$ cat config.mk
export PLATFORM = asap7
export DESIGN_NAME = mc_ctrl_fsm
export DESIGN_NICKNAME = d
export VERILOG_FILES = /design/src/rtl/mc_ctrl_fsm.sv
export SDC_FILE = /design/constraint.sdc
export NUM_CORES = 1
export LEC_CHECK = 0
export BUFFER_PORTS_ARGS = -buffer_cell BUFx2_ASAP7_75t_R
export CORE_AREA = 1 1 5.3 7.6
export CORNER = TC
export CTS_CLUSTER_DIAMETER = 20
export CTS_CLUSTER_SIZE = 30
export DETAILED_ROUTE_END_ITERATION = 7
export DIE_AREA = 0 0 6.3 8.6
export PLACE_DENSITY = 0.68
export SLEW_MARGIN = 15
export SYNTH_ARGS = -nofsm -noshare
export SYNTH_HDL_FRONTEND = slang
export SYNTH_SLANG_ARGS = --single-unit
$ cat constraint.sdc
# times in ps, capacitances in fF
create_clock -name clk -period 320 [get_ports clk]
set_input_delay 64 -clock clk [delete_from_list [all_inputs] [get_ports clk]]
set_output_delay 64 -clock clk [all_outputs]
set_load 2 [all_outputs]
$ cat src/rtl/mc_ctrl_fsm.sv
// mc_ctrl_fsm: multi-cycle RV32I control unit. Walks each instruction
// through FETCH/DECODE/EXECUTE/MEMORY/WRITEBACK and drives the datapath
// selects, write enables and ALU op; branch resolution uses ALU zf/sf.
module mc_ctrl_fsm #(
  parameter logic [3:0] RESET_STATE = 4'd0
) (
  input  logic       clk,
  input  logic       rst_n,
  input  logic [6:0] opcode,
  input  logic [2:0] funct3,
  input  logic       funct7b5,
  input  logic       zf,
  input  logic       sf,
  output logic [2:0] alu_sel,
  output logic [1:0] alu_src_a,
  output logic [1:0] alu_src_b,
  output logic [2:0] imm_src,
  output logic [1:0] result_src,
  output logic       adr_src,
  output logic       ir_write,
  output logic       pc_write,
  output logic       reg_write,
  output logic       mem_write,
  output logic       illegal
);

  typedef enum logic [3:0] {
    FETCH    = 4'd0,
    DECODE   = 4'd1,
    MEMADR   = 4'd2,
    MEMREAD  = 4'd3,
    MEMWB    = 4'd4,
    MEMWRITE = 4'd5,
    EXECR    = 4'd6,
    EXECI    = 4'd7,
    ALUWB    = 4'd8,
    BRANCH   = 4'd9,
    JAL      = 4'd10
  } state_t;

  localparam logic [6:0] OP_LOAD   = 7'b0000011;
  localparam logic [6:0] OP_STORE  = 7'b0100011;
  localparam logic [6:0] OP_RTYPE  = 7'b0110011;
  localparam logic [6:0] OP_IALU   = 7'b0010011;
  localparam logic [6:0] OP_BRANCH = 7'b1100011;
  localparam logic [6:0] OP_JAL    = 7'b1101111;

  state_t state_q, state_d;

  // ALU op from funct3; MSB of the result flags a supported encoding.
  // Only R-type honours funct7b5 (sub); addi is always an add.
  function automatic logic [3:0] alu_dec(input logic [2:0] f3, input logic sub);
    logic [3:0] r;
    case (f3)
      3'b000:  r = {1'b1, (sub ? 3'b010 : 3'b000)};
      3'b001,
      3'b100,
      3'b101,
      3'b110,
      3'b111:  r = {1'b1, f3};
      default: r = 4'b0000;
    endcase
    return r;
  endfunction

  // Branch decision: {supported, take}. Signed compare uses sf alone.
  function automatic logic [1:0] br_dec(input logic [2:0] f3, input logic z, input logic s);
    logic [1:0] r;
    case (f3)
      3'b000:  r = {1'b1, z};
      3'b001:  r = {1'b1, ~z};
      3'b100:  r = {1'b1, s};
      3'b101:  r = {1'b1, ~s};
      default: r = 2'b00;
    endcase
    return r;
  endfunction

  // State register with synchronous active-low reset to FETCH.
  always_ff @(posedge clk) begin
    if (!rst_n) state_q <= state_t'(RESET_STATE);
    else        state_q <= state_d;
  end

  // Next-state and output decode from state plus IR fields.
  always_comb begin
    logic [3:0] alu_r;
    logic [1:0] br_r;
    state_d    = FETCH;
    alu_sel    = 3'b000;
    alu_src_a  = 2'b00;
    alu_src_b  = 2'b00;
    imm_src    = 3'b000;
    result_src = 2'b00;
    adr_src    = 1'b0;
    ir_write   = 1'b0;
    pc_write   = 1'b0;
    reg_write  = 1'b0;
    mem_write  = 1'b0;
    illegal    = 1'b0;
    alu_r      = alu_dec(funct3, (state_q == EXECR) && funct7b5);
    br_r       = br_dec(funct3, zf, sf);

    case (state_q)
      FETCH: begin
        alu_src_b  = 2'b10;
        result_src = 2'b10;
        ir_write   = 1'b1;
        pc_write   = 1'b1;
        state_d    = DECODE;
      end
      DECODE: begin
        alu_src_a = 2'b01;
        alu_src_b = 2'b01;
        imm_src   = 3'b010;
        case (opcode)
          OP_LOAD, OP_STORE: state_d = MEMADR;
          OP_RTYPE:          state_d = EXECR;
          OP_IALU:           state_d = EXECI;
          OP_BRANCH:         state_d = BRANCH;
          OP_JAL:            state_d = JAL;
          default: begin
            illegal = 1'b1;
            state_d = FETCH;
          end
        endcase
      end
      MEMADR: begin
        alu_src_a = 2'b10;
        alu_src_b = 2'b01;
        if (opcode == OP_STORE) begin
          imm_src = 3'b001;
          state_d = MEMWRITE;
        end else begin
          imm_src = 3'b000;
          state_d = MEMREAD;
        end
      end
      MEMREAD: begin
        adr_src = 1'b1;
        state_d = MEMWB;
      end
      MEMWB: begin
        result_src = 2'b01;
        reg_write  = 1'b1;
      end
      MEMWRITE: begin
        adr_src   = 1'b1;
        mem_write = 1'b1;
      end
      EXECR, EXECI: begin
        alu_src_a = 2'b10;
        alu_src_b = (state_q == EXECI) ? 2'b01 : 2'b00;
        alu_sel   = alu_r[2:0];
        if (alu_r[3]) state_d = ALUWB;
        else          illegal = 1'b1;
      end
      ALUWB: begin
        reg_write = 1'b1;
      end
      BRANCH: begin
        alu_src_a = 2'b10;
        alu_sel   = 3'b010;
        pc_write  = br_r[1] & br_r[0];
        illegal   = ~br_r[1];
      end
      JAL: begin
        alu_src_a = 2'b01;
        alu_src_b = 2'b10;
        pc_write  = 1'b1;
        state_d   = ALUWB;
      end
      default: state_d = FETCH;
    endcase

    // In reset: FETCH selects, no writes, no illegal pulse.
    if (!rst_n) begin
      state_d    = FETCH;
      alu_sel    = 3'b000;
      alu_src_a  = 2'b00;
      alu_src_b  = 2'b10;
      imm_src    = 3'b000;
      result_src = 2'b10;
      adr_src    = 1'b0;
      ir_write   = 1'b0;
      pc_write   = 1'b0;
      reg_write  = 1'b0;
      mem_write  = 1'b0;
      illegal    = 1'b0;
    end
  end

endmodule

After elaboration in Yosys (flattened, before gate mapping). Index checks and enable logic that the tools add are counted.

Input port bits: 15. Register bits: 4. Output and inout port bits: 18. Word-level logic and storage cells: 72.

Bitwise logic cells: 4. Reduce and logical (&&, ||, !) cells: 13. Mux-type cells: 33. Equality and inequality tests: 21.

Operators with widths (count): case mux 4 bit (6 select lines) (1); case mux 4 bit (5 select lines) (1); == test 4 x 3 -> 1 bit, second input constant (4); == test 7 x 6 -> 1 bit, second input constant (2); == test 7 bit, second input constant (2); 2-to-1 mux 1 bit (14); OR reduction 2 bit (7); == test 3 bit, second input constant (4); == test 4 bit, second input constant (3); case mux 2 bit (2 select lines) (3); 2-to-1 mux 3 bit (3); == test 4 x 2 -> 1 bit, second input constant (2); 2-to-1 mux 2 bit (4); case mux 2 bit (4 select lines) (1); case mux 4 bit (2 select lines) (1); == test 7 x 2 -> 1 bit, second input constant (1); == test 7 x 5 -> 1 bit, second input constant (1); case mux 2 bit (3 select lines) (1); case mux 3 bit (2 select lines) (1); OR reduction 6 bit (1); OR reduction 5 bit (1); == test 4 x 1 -> 1 bit, second input constant (1); zero test 4 bit (1); 2-to-1 mux 4 bit (1); other kinds (8) (10).

Logic depth before layout (Yosys ltp). Gate-level depths: netlist (run 1).

Depth in word-level cells: 7. Mapped depth: 6. Depth with buffers taken out: 5.

Worst setup path before layout (run 1). No wires, ideal clock.

Path kind: register to output. From: reg state_q[0]. To: out illegal. Arrival: 192.3 ps. Buffers on the path: 0. Required time: 256.0 ps. Stages on the path, launching flop included: 6. Path slack: 63.7 ps. Cells stage by stage: DFFHQNx1 > INVx1 > AND2x2 > AND2x2 > AO21x1 > AO33x2.

Longest elaborated chain between the ends: 4. Elaborated cells between the ends (all ways): 7. Classes of those cells: eq/ne: 4; mux: 2; reduce/logical: 1.

Ends and longest elaborated chain: from (decl) (line 48) `state_t state_q, state_d;`; from (signal assigned) (line 81) `if (!rst_n) state_q <= state_t'(RESET_STATE);`; from (signal assigned) (line 82) `else state_q <= state_d;`; == test 4 x 3 -> 1 bit (line 104) `case (state_q)`; OR reduction 2 bit; case mux 1 bit (3 select lines) (*) (line 104); 2-to-1 mux 1 bit (*) (line 177) `if (!rst_n) begin`; to (decl) (line 24) `output logic illegal`.

Mark *: on every way between the ends. The rest lies on a longest branch, timed or not.

Final worst setup path (run 1).
From: reg state_q[2]. To: out alu_sel[0].

Longest elaborated chain between the ends: 4. Elaborated cells between the ends (all ways): 6. Classes of those cells: eq/ne: 3; mux: 2; reduce/logical: 1.

Ends and longest elaborated chain: == test 4 x 3 -> 1 bit (line 104); OR reduction 2 bit; case mux 3 bit (2 select lines) (*) (line 104); 2-to-1 mux 3 bit (*) (line 177); to (decl) (line 14) `output logic [2:0] alu_sel,`.

Marks and branches as above.

==> metrics.md, run 1 <==
| Metric | Value |
|---|---|
| Die area | 54.2 µm² |
| N_diodes | 0 |
| Chip height | 8.60 µm |
| TritonCTS clock tree | built |
| First drt pass iteration count | 3 |
| Largest family of logic cells by synthesized area | simple AND/OR/NAND/NOR gates |
| # H-tree levels | 1 |
| Adder-cell share of the synthesized area | 0% |
| Register area share after synthesis | 12.3% |
| Routed vias/inst | 5.30 |
| CP startpoint kind | flop |
| Share of cells above drive strength 1 | 54.4% |
| Slew margin rel. | 82.1% |
| Placeable Area | 27.6 µm² |
| Ports | 33 |
| Root Driver | BUFx2 |
| Net Switching | 0.0167 mW |
| Vias in the first global route | 957 |
| Synthesis-to-finish area growth | 37.5% |
| Worst-skew pair later-pin latency | 34 ps |
| WS Path Type | reg2out |
| CP delay by family, top | flip-flops |
| PD cells | 4040 nW/µm² |
| Mapped Area | 9.48 µm² |
| RSZ-0062 raised after global routing | false |
| YS warnings | 1 |
| Clk pwr share | 28.5% |
| # port buffers | 31 |
| First-pass GRT wire length | 361 µm |
| Biggest regs | state_q: 4 flops |
| Total global-route track usage | 4.97% |
| Bufs on Longest Clock Path | 2 |
| Setup WS post-layout | 7.04 ps |
| Post_cts resized | 0 |
| # hold bufs at CTS | 0 |
| Switching Share | 31.6% |
| Core Util, Final | 47.2% |
| Hold Path Origin | rst_n |
| Worst Skew | 1.26 ps |
| Simple-Gate Fraction of Synth Area | 36.9% |
| Min Tclk post-route | 313 ps |
| Buf+Inv Stages, Crit Path | 3 |
| Count of pins over their slew limit | 0 |
| Initial DRC Count | 23 |
| Postcts setup bufs | 0 |
| Commonest non-fill, non-tap cell in the layout | BUFx2 |
| Synth unique cells | 26 |
| WHS Path Cells | 2 |
| Xor/xnor cell area share of the yosys netlist | 6.77% |
| P_int | 0.0360 mW |
| GP Congestion | 0.498 |
| Max Freq | 3200 MHz |
| Starting Density | 34.3% |
| Routed Antenna Nets | 0 |
| Period utilization | 97.8% |
| Crit Path Max Fanout | 6 |
| WHS | 70.2 ps |
| Leak | 12.5 nW |
| DR DRC count | 0 |
| Commonest non-fill, non-tap cells in the layout | BUFx2 (34), INVx1 (12), AND3x1 (12) |
| Chip Width | 6.30 µm |
| Largest register FFs | 4 |
| Inserted Clock Buffers | 3 |
| Tightest Pin Transition | 57.4 ps |
| Pwr Total | 0.0527 mW |
| Worst path max stage delay | 68 ps |
| Synth Instances | 94 |
| Reg2reg start | state_q[2] |
| Seq pwr share | 29.6% |
| DR vias | 917 |
| Post-route cell area | 13.0 µm² |
| Yosys reg bits | 4 |
| Cells along the critical path | BUFx3, INVx4, AND3x1, AND2x2, OA211x2, BUFx2 |
| Largest net degree at the start of global routing | 19 |
| Syn_nets | 109 |
| R2R setup slack | 97 ps |
| Worst R2R End | state_q[3] |
| Primary FF master, synth | DFFHQNx1 |
| CP max-delay cell | DFFHQNx1 |
| Reg clk slew, reported paths | 10 ps |
| # rows | 24 |
| Avg WL per Cell | 1.21 µm |
| Worst Path Required | 256 ps |
| Arrival time at the worst endpoint | 249 ps |
| Aggregate routed wire length | 210 µm |
| Final Hold Fails | 0 |
| Async S/R FF share, synth | 0% |
| Synthesized area per cell | 0.101 µm² |
| Post-DP HPWL | 182 µm |
| Nets | 142 |
| Reg2reg path depth | 6 |
| Placed Area | 12.8 µm² |
| Max_cap viols | 0 |
| Post-place setup slack | 25.1 ps |
| Clk sinks | 4 |
| Crit. End Element | primary output |
| Compound-Gate Fraction of Synth Area | 29.4% |
| Largest Register | state_q |
| Placed insts | 170 |
| Combinational Power Share | 41.8% |
| GR Overflow Total | 0 |
| Setup tns final | 0 ps |
| Non-Filler Instances | 173 |
| Worst min path class | in2reg |
| # setup viols final | 0 |
| VDD IR-drop max | 1.05 mV |
| Status | completed |
| Hold Crit Endpoint | state_q[1] |
-- power by group through the flow --
stage | Clock (mW) | Combinational [mW] | Sequential (mW)
floorplan | 0 | 0.0150 | 0.0160
global route | 0.0158 | 0.0232 | 0.0156
CTS | 0.0151 | 0.0222 | 0.0156
global placement | 0 | 0.0219 | 0.0159
finish | 0.0150 | 0.0220 | 0.0156
detailed placement | 0 | 0.0222 | 0.0159
-- area by class of cell --
type,count,area (µm²)
Timing Repair Buffer,35,2.61
Tap cell,48,1.40
Tie cell,1,0.0437
Sequential cell,4,1.17
Inverter,14,0.671
Clock buffer,3,0.219
Fill cell,196,14.6
Multi-Input combinational cell,68,6.93
-- worst max-delay path by stage --
stage                     slack [ps]  startpoint    endpoint  cells after the start
after floorplan                   64  state_q[0]     illegal                      5
after global placement            26   opcode[1]     illegal                      6
after detailed placement          25   opcode[1]     illegal                      6
after CTS                          7  state_q[2]     illegal                      6
after global routing               1  state_q[2]     illegal                      6
final                              7  state_q[2]  alu_sel[0]                      6
-- routing by layer --
metal | up-vias | wire length [µm] | share of wire [%] | track usage (%)
M1 | 394 | - | - | -
M3 | 45 | 108 | 51 | 10.5
M2 | 459 | 72 | 34 | 8.97
M7 | - | 0 | 0 | 0
M6 | 0 | 0 | 0 | 0
M4 | 19 | 11 | 5.2 | 0.684
M5 | 0 | 17 | 8.1 | 3.78
-- kinds of logic after synthesis --
group | after synthesis
AO/OA/AOI/OAI | 26
XOR/XNOR | 4
buffers and inverters | 21
flip-flops | 4
other | 1
AND/OR/NAND/NOR | 38
-- cell usage after synthesis, types with 2 or more instances --
cell type  instances  area, µm²
DFFHQNx1           4       1.17
AO32x1             4      0.467
BUFx4f             2      0.233
AND2x2            11      0.962
AND3x2             2      0.204
BUFx2              4      0.292
AND4x1             3      0.306
XNOR2x2            3      0.481
OR3x1              3      0.262
NAND2x1            3      0.262
INVx1             12      0.525
OA21x2             3      0.306
OR4x1              3      0.306
AO21x1             9      0.787
AND3x1            12       1.05
OA211x2            6      0.700
(Power assumes the default switching activity.)
==> inputs of run 2 (changes only) <==
- CORE_AREA: 1 1 5.3 7.6 -> 1 1 5.4 7.7
- DIE_AREA: 0 0 6.3 8.6 -> 0 0 6.4 8.7
- PLACE_DENSITY: 0.68 -> 0.66
==> metrics.md, run 2 (synthesis results as in run 1) <==
| Metric | Value |
|---|---|
| Min Tclk post-route | 308 ps (-4.52 ps) |
| Fill count | 189 (-3.6%) |
| # port buffers | 31 (unchanged) |
| Max Freq | 3240 MHz (+1.5%) |
| Slew margin rel. | 81.7% (-0.40 points) |
| Biggest regs | state_q: 4 flops |
| Routed Antenna Nets | 0 (unchanged) |
| Die area | 55.7 µm² (+2.8%) |
| # hold bufs at CTS | 0 (unchanged) |
| Largest net degree at the start of global routing | 19 (unchanged) |
| DR DRC count | 0 (unchanged) |
| Synthesis-to-finish area growth | 37.5% (unchanged) |
| GP Congestion | 0.495 (-0.62%) |
| # H-tree levels | 1 (unchanged) |
| Chip Width | 6.40 µm (+1.6%) |
| Worst-skew pair later-pin latency | 34 ps (about the same) |
| Ports | 33 (unchanged) |
| Setup tns final | 0 ps (unchanged) |
| Share of cells above drive strength 1 | 54.4% (unchanged) |
| Max_cap viols | 0 (unchanged) |
| Worst Path Required | 256 ps (about the same) |
| Status | completed |
| Starting Density | 33.4% (-0.85 points) |
| CP startpoint kind | flop |
| Count of pins over their slew limit | 0 (unchanged) |
| Post-DP HPWL | 182 µm (+0.11%) |
| Total global-route track usage | 4.98% (+0.012 points) |
| Worst Skew | 1.07 ps (-0.193 ps) |
| Bufs on Longest Clock Path | 2 (unchanged) |
| Largest Register | state_q |
| WS Path Type | reg2out |
| Nets | 142 (unchanged) |
| Period utilization | 96.4% (-1.4 points) |
| Crit Path Max Fanout | 5 (-1) |
| Worst min path class | in2reg |
| Vias in the first global route | 907 (-5.2%) |
| First-pass GRT wire length | 368 µm (+1.9%) |
| First drt pass iteration count | 2 (-1) |
| Aggregate routed wire length | 216 µm (+2.9%) |
| Initial DRC Count | 35 (+52%) |
| Final Hold Fails | 0 (unchanged) |
| Postcts setup bufs | 0 (unchanged) |
| GR Overflow Total | 0 (unchanged) |
| Pwr Total | 0.0525 mW (-0.42%) |
| Routed vias/inst | 5.35 (+0.87%) |
| Chip height | 8.70 µm (+1.2%) |
| TritonCTS clock tree | built |
| Tightest Pin Transition | 58.7 ps (+1.27 ps) |
| PD cells | 4020 nW/µm² (-0.42%) |
| RSZ-0062 raised after global routing | false |
| DR vias | 925 (+0.87%) |
| Arrival time at the worst endpoint | 244 ps (-5 ps) |
| Avg WL per Cell | 1.25 µm (+2.9%) |
| Commonest non-fill, non-tap cell in the layout | BUFx2 |
| # rows | 24 (unchanged) |
| Root Driver | BUFx2 |
| Clk sinks | 4 (unchanged) |
| Leak | 12.5 nW (unchanged) |
| Inserted Clock Buffers | 3 (unchanged) |
| Crit. End Element | primary output |
| N_diodes | 0 (unchanged) |
| Post_cts resized | 0 (unchanged) |
| Placeable Area | 28.3 µm² (+2.5%) |
| Commonest non-fill, non-tap cells in the layout | BUFx2 (34), INVx1 (12), AND3x1 (12) |
| Reg clk slew, reported paths | 9 ps (about the same) |
| # setup viols final | 0 (unchanged) |
| Largest register FFs | 4 (unchanged) |
| VDD IR-drop max | 1.11 mV (+5.6%) |
==> run 2: cell counts in the layout (fill, tap and decap cells not counted) <==
No cell type changed its count.
==> run 2: worst max-delay path, cell delays in order, from the launching register on <==
cell	delay, ps
DFFHQNx1	53
INVx1	21
AND2x2	31
AND2x2	24
AO21x1	22
AO33x2	37
BUFx2	23
==> run 2: where the power goes <==
part           switching, mW  internal [mW]  total [mW]
registers           0.000219         0.0154      0.0156
clock network        0.00543        0.00940      0.0148
logic                 0.0108         0.0112      0.0220
==> run 2: final cells by class <==
class | count | area [µm²] | area share (%)
Tap cell | 48 | 1.40 | 10.7
Inverter | 14 | 0.671 | 5.15
Sequential cell | 4 | 1.17 | 8.95
Tie cell | 1 | 0.0437 | 0.336
Clock buffer | 3 | 0.219 | 1.68
Multi-Input combinational cell | 68 | 6.93 | 53.1
Timing Repair Buffer | 35 | 2.61 | 20.0
==> run 2: per-stage QoR <==
step	std cells	cell area [µm²]	hold slack [ps]	worst slack (ps)	utilization (%)
finish	173	13.0	72.6	11.6	46.0
global route	173	13.0	74.4	3.06	46.0
CTS	173	13.0	70.7	10.3	46.0
detailed placement	170	12.8	78.9	23.4	45.2
global placement	170	12.8	76.2	25.9	45.2
floorplan	94	9.48	82.4	63.7	-
==> run 2: worst paths after layout <==
kind              startpoint         end  slack (ps)  depth (start not counted)
setup / recovery  state_q[0]     illegal          12                          6
hold reg to reg   state_q[1]  state_q[1]          79                          2
setup reg to reg  state_q[2]  state_q[3]         114                          6
hold / removal         rst_n  state_q[1]          73                          2
==> run 2: per-layer routing <==
| layer | track usage (%) | up-vias | wire length, µm | part of all wire [%] |
|---|---|---|---|---|
| M6 | 0 | 0 | 0 | 0 |
| M1 | - | 394 | - | - |
| M7 | 0 | - | 0 | 0 |
| M3 | 10.2 | 51 | 110 | 51 |
| M5 | 3.37 | 0 | 16 | 7.4 |
| M2 | 9.63 | 460 | 72 | 33 |
| M4 | 0.974 | 20 | 16 | 7.4 |
==> inputs of run 3 (changes only) <==
- ABC_AREA: default -> 1
- CORE_AREA: 1 1 5.4 7.7 -> 1 1 5.6 8
- DIE_AREA: 0 0 6.4 8.7 -> 0 0 6.6 9
- PLACE_DENSITY: 0.66 -> 0.65
==> metrics.md, run 3 <==
| Metric | Value |
|---|---|
| Commonest non-fill, non-tap cell in the layout | BUFx2 |
| Bufs on Longest Clock Path | 2 (unchanged) |
| Reg2reg path depth | 6 (unchanged) |
| Reg2reg start | state_q[2] |
| R2R setup slack | 105 ps (-9 ps) |
| Routed vias/inst | 5.01 (-6.3%) |
| Crit Path Max Fanout | 5 (unchanged) |
| Status | completed |
| Setup WS post-layout | 9.48 ps (-2.08 ps) |
| GR Overflow Total | 0 (unchanged) |
| Slew margin rel. | 81.0% (-0.72 points) |
| Yosys top cell area share | 13.5% (+1.2 points) |
| Arrival time at the worst endpoint | 247 ps (+2 ps) |
| Max Freq | 3220 MHz (-0.67%) |
| Primary FF master, synth | DFFHQNx1 |
| Syn_nets | 115 (+5.5%) |
| # setup viols final | 0 (unchanged) |
| Synthesized area per cell | 0.104 µm² (+3.0%) |
| Switching Share | 36.6% (+5.3 points) |
| Buf+Inv Stages, Crit Path | 1 (-1) |
| Worst R2R End | state_q[1] |
| Worst path max stage delay | 75 ps (+23 ps) |
| # port buffers | 31 (unchanged) |
| Avg WL per Cell | 1.26 µm (+1.3%) |
| Placeable Area | 30.6 µm² (+8.0%) |
| # hold bufs at CTS | 0 (unchanged) |
| Commonest non-fill, non-tap cells in the layout | BUFx2 (34), NAND2x1 (13), AOI21x1 (12) |
| WS Path Type | reg2out |
| Largest register FFs | 4 (unchanged) |
| DR DRC count | 0 (unchanged) |
| Post-DP HPWL | 217 µm (+20%) |
| Min Tclk post-route | 311 ps (+2.08 ps) |
| Reg clk slew, reported paths | 10 ps (about the same) |
| Clk sinks | 4 (unchanged) |
| Largest Register | state_q |
| Yosys reg bits | 4 (unchanged) |
| First drt pass iteration count | 2 (unchanged) |
| CP delay by family, top | simple AND/OR/NAND/NOR gates |
| Final Hold Fails | 0 (unchanged) |
| Seq pwr share | 29.1% (-0.6 points) |
| Inserted Clock Buffers | 3 (unchanged) |
| TritonCTS clock tree | built |
| Nets | 156 (+9.9%) |
| Chip Width | 6.60 µm (+3.1%) |
| Count of pins over their slew limit | 0 (unchanged) |
| Hold Crit Endpoint | state_q[2] |
| Worst Skew | 1.54 ps (+0.473 ps) |
| Commonest cells post-synth | NAND2x1 (13), AOI21x1 (12), AND2x2 (10) |
| Combinational Power Share | 43.1% (+1.1 points) |
| Leak | 14.3 nW (+14%) |
| Cells along the critical path | NAND2x2, NOR2x2, AND2x4, NAND3x1, NOR2x1, BUFx2 |
| Period utilization | 97.0% (+0.65 points) |
| CP max-delay cell | DFFHQNx2 |
| Worst min path class | in2reg |
| PD cells | 3770 nW/µm² (-6.4%) |
| Register area share after synthesis | 11.2% (-1.1 points) |
| Net Switching | 0.0204 mW (+24%) |
| # rows | 25 (+4.2%) |
| WHS Path Cells | 4 (+2) |
| Worst-skew pair later-pin latency | 35 ps (about the same) |
| Aggregate routed wire length | 239 µm (+11%) |
| Share of cells above drive strength 1 | 52.5% (-1.9 points) |
| VDD IR-drop max | 0.857 mV (-23%) |
| P_int | 0.0354 mW (-1.7%) |
| Die area | 59.4 µm² (+6.7%) |
| Synth Instances | 100 (+6.4%) |
| Chip height | 9 µm (+3.4%) |
| Initial DRC Count | 5 (-86%) |
| Routed Antenna Nets | 0 (unchanged) |
| Core Util, Final | 48.4% (+2.4 points) |
| Top cells by area, synth | AOI21x1 (13%), DFFHQNx1 (11%), NAND2x1 (11%) |
| Crit. End Element | primary output |
| Ports | 33 (unchanged) |
| N_diodes | 0 (unchanged) |
| Post-synth top area cell | AOI21x1 |
| GP Congestion | 0.492 (-0.57%) |
| Largest net degree at the start of global routing | 13 (-6) |
| Post-place setup slack | 34.8 ps (+11.4 ps) |
| Starting Density | 33.9% (+0.47 points) |
| Tightest Pin Transition | 61.0 ps (+2.29 ps) |
| Mapped Area | 10.4 µm² (+9.5%) |
| Vias in the first global route | 965 (+6.4%) |
| Synth unique cells | 25 (-3.8%) |
| Hold Path Origin | opcode[4] |
| Root Driver | BUFx2 |
| Total global-route track usage | 5.20% (+0.22 points) |
| Worst Path Required | 256 ps (about the same) |
| Biggest regs | state_q: 4 flops |
| Async S/R FF share, synth | 0% (unchanged) |
| YS warnings | 1 (unchanged) |
| Clk pwr share | 27.8% (-0.5 points) |
| # H-tree levels | 1 (unchanged) |
| DR vias | 947 (+2.4%) |
| Max_cap viols | 0 (unchanged) |
| Synthesis-to-finish area growth | 42.8% |
| CP startpoint kind | flop |
| Most common cell in the synthesized netlist | NAND2x1 |
| Fill count | 193 (+2.1%) |
| First-pass GRT wire length | 389 µm (+5.7%) |
run 3: per-layer routing:
layer,GRT usage (%),wire length [µm]
M2,7.98,72
M3,12.7,131
M4,1.59,22
M5,2.44,12
M6,0,0
M7,0,0
run 3: area by class of cell:
type	instances	area (µm²)	area share [%]
tie cells	1	0.0437	0.295
clock buffers	3	0.219	1.47
multi-input cells	78	8.18	55.2
inverters	14	0.700	4.72
flip-flops and latches	4	1.21	8.16
repair buffers	39	3.02	20.4
well taps	50	1.46	9.83
run 3: power groups by stage:
stage	Combinational (mW)	Sequential (mW)	Clock [mW]
2_1_floorplan	0.0157	0.0163	0
3_3_place_gp	0.0230	0.0166	0
3_5_place_dp	0.0231	0.0165	0
4_1_cts	0.0232	0.0162	0.0153
5_1_grt	0.0253	0.0163	0.0160
6_report	0.0241	0.0163	0.0155
run 3: kinds of logic (layout without fill, tap and decap cells):
family	Yosys count	after routing	synth area share, %
compound gates	27	27	28.4
buf+inv	17	56	9.55
flops	4	4	11.2
other cells	1	1	0.421
simple gates	51	51	50.4
run 3: how the worst max path moves through the flow:
| stage | from | slack (ps) | end | cells past startpoint |
|---|---|---|---|---|
| 6_report | state_q[3] | 9 | imm_src[0] | 6 |
| 2_1_floorplan | state_q[3] | 72 | alu_src_a[0] | 4 |
| 5_1_grt | state_q[3] | -0.1 | imm_src[0] | 6 |
| 3_5_place_dp | state_q[1] | 35 | illegal | 7 |
| 3_3_place_gp | state_q[1] | 35 | illegal | 7 |
| 4_1_cts | state_q[0] | 2 | illegal | 8 |
run 3: timing repair:
item | 4_1_cts | 5_1_grt
pin swaps | 0 | 2
setup buffers | 0 | 7
resized for setup | 1 | 2
cloned | 0 | 0
setup endpoints to repair | 3 | 5
run 3: worst register-to-register path, stage by stage (launching register included):
cell	delay [ps]
DFFHQNx1	67
INVx2	19
BUFx6f	21
NOR2x2	14
AND3x4	34
OAI21x1	24
AOI21x1	21
run 3: through the flow:
step | hold WS [ps] | area [µm²] | power [mW] | TNS, ps | cells
6_report | 75.6 | 14.8 | 0.0559 | 0 | 189
5_1_grt | 77.4 | 14.8 | 0.0575 | -0.0978 | 189
4_1_cts | 76.0 | 14.1 | 0.0548 | 0 | 182
3_5_place_dp | 110 | 13.9 | 0.0397 | 0 | 179
3_3_place_gp | 109 | 13.9 | 0.0396 | 0 | 179
2_1_floorplan | 86.8 | 10.4 | 0.0320 | 0 | 100
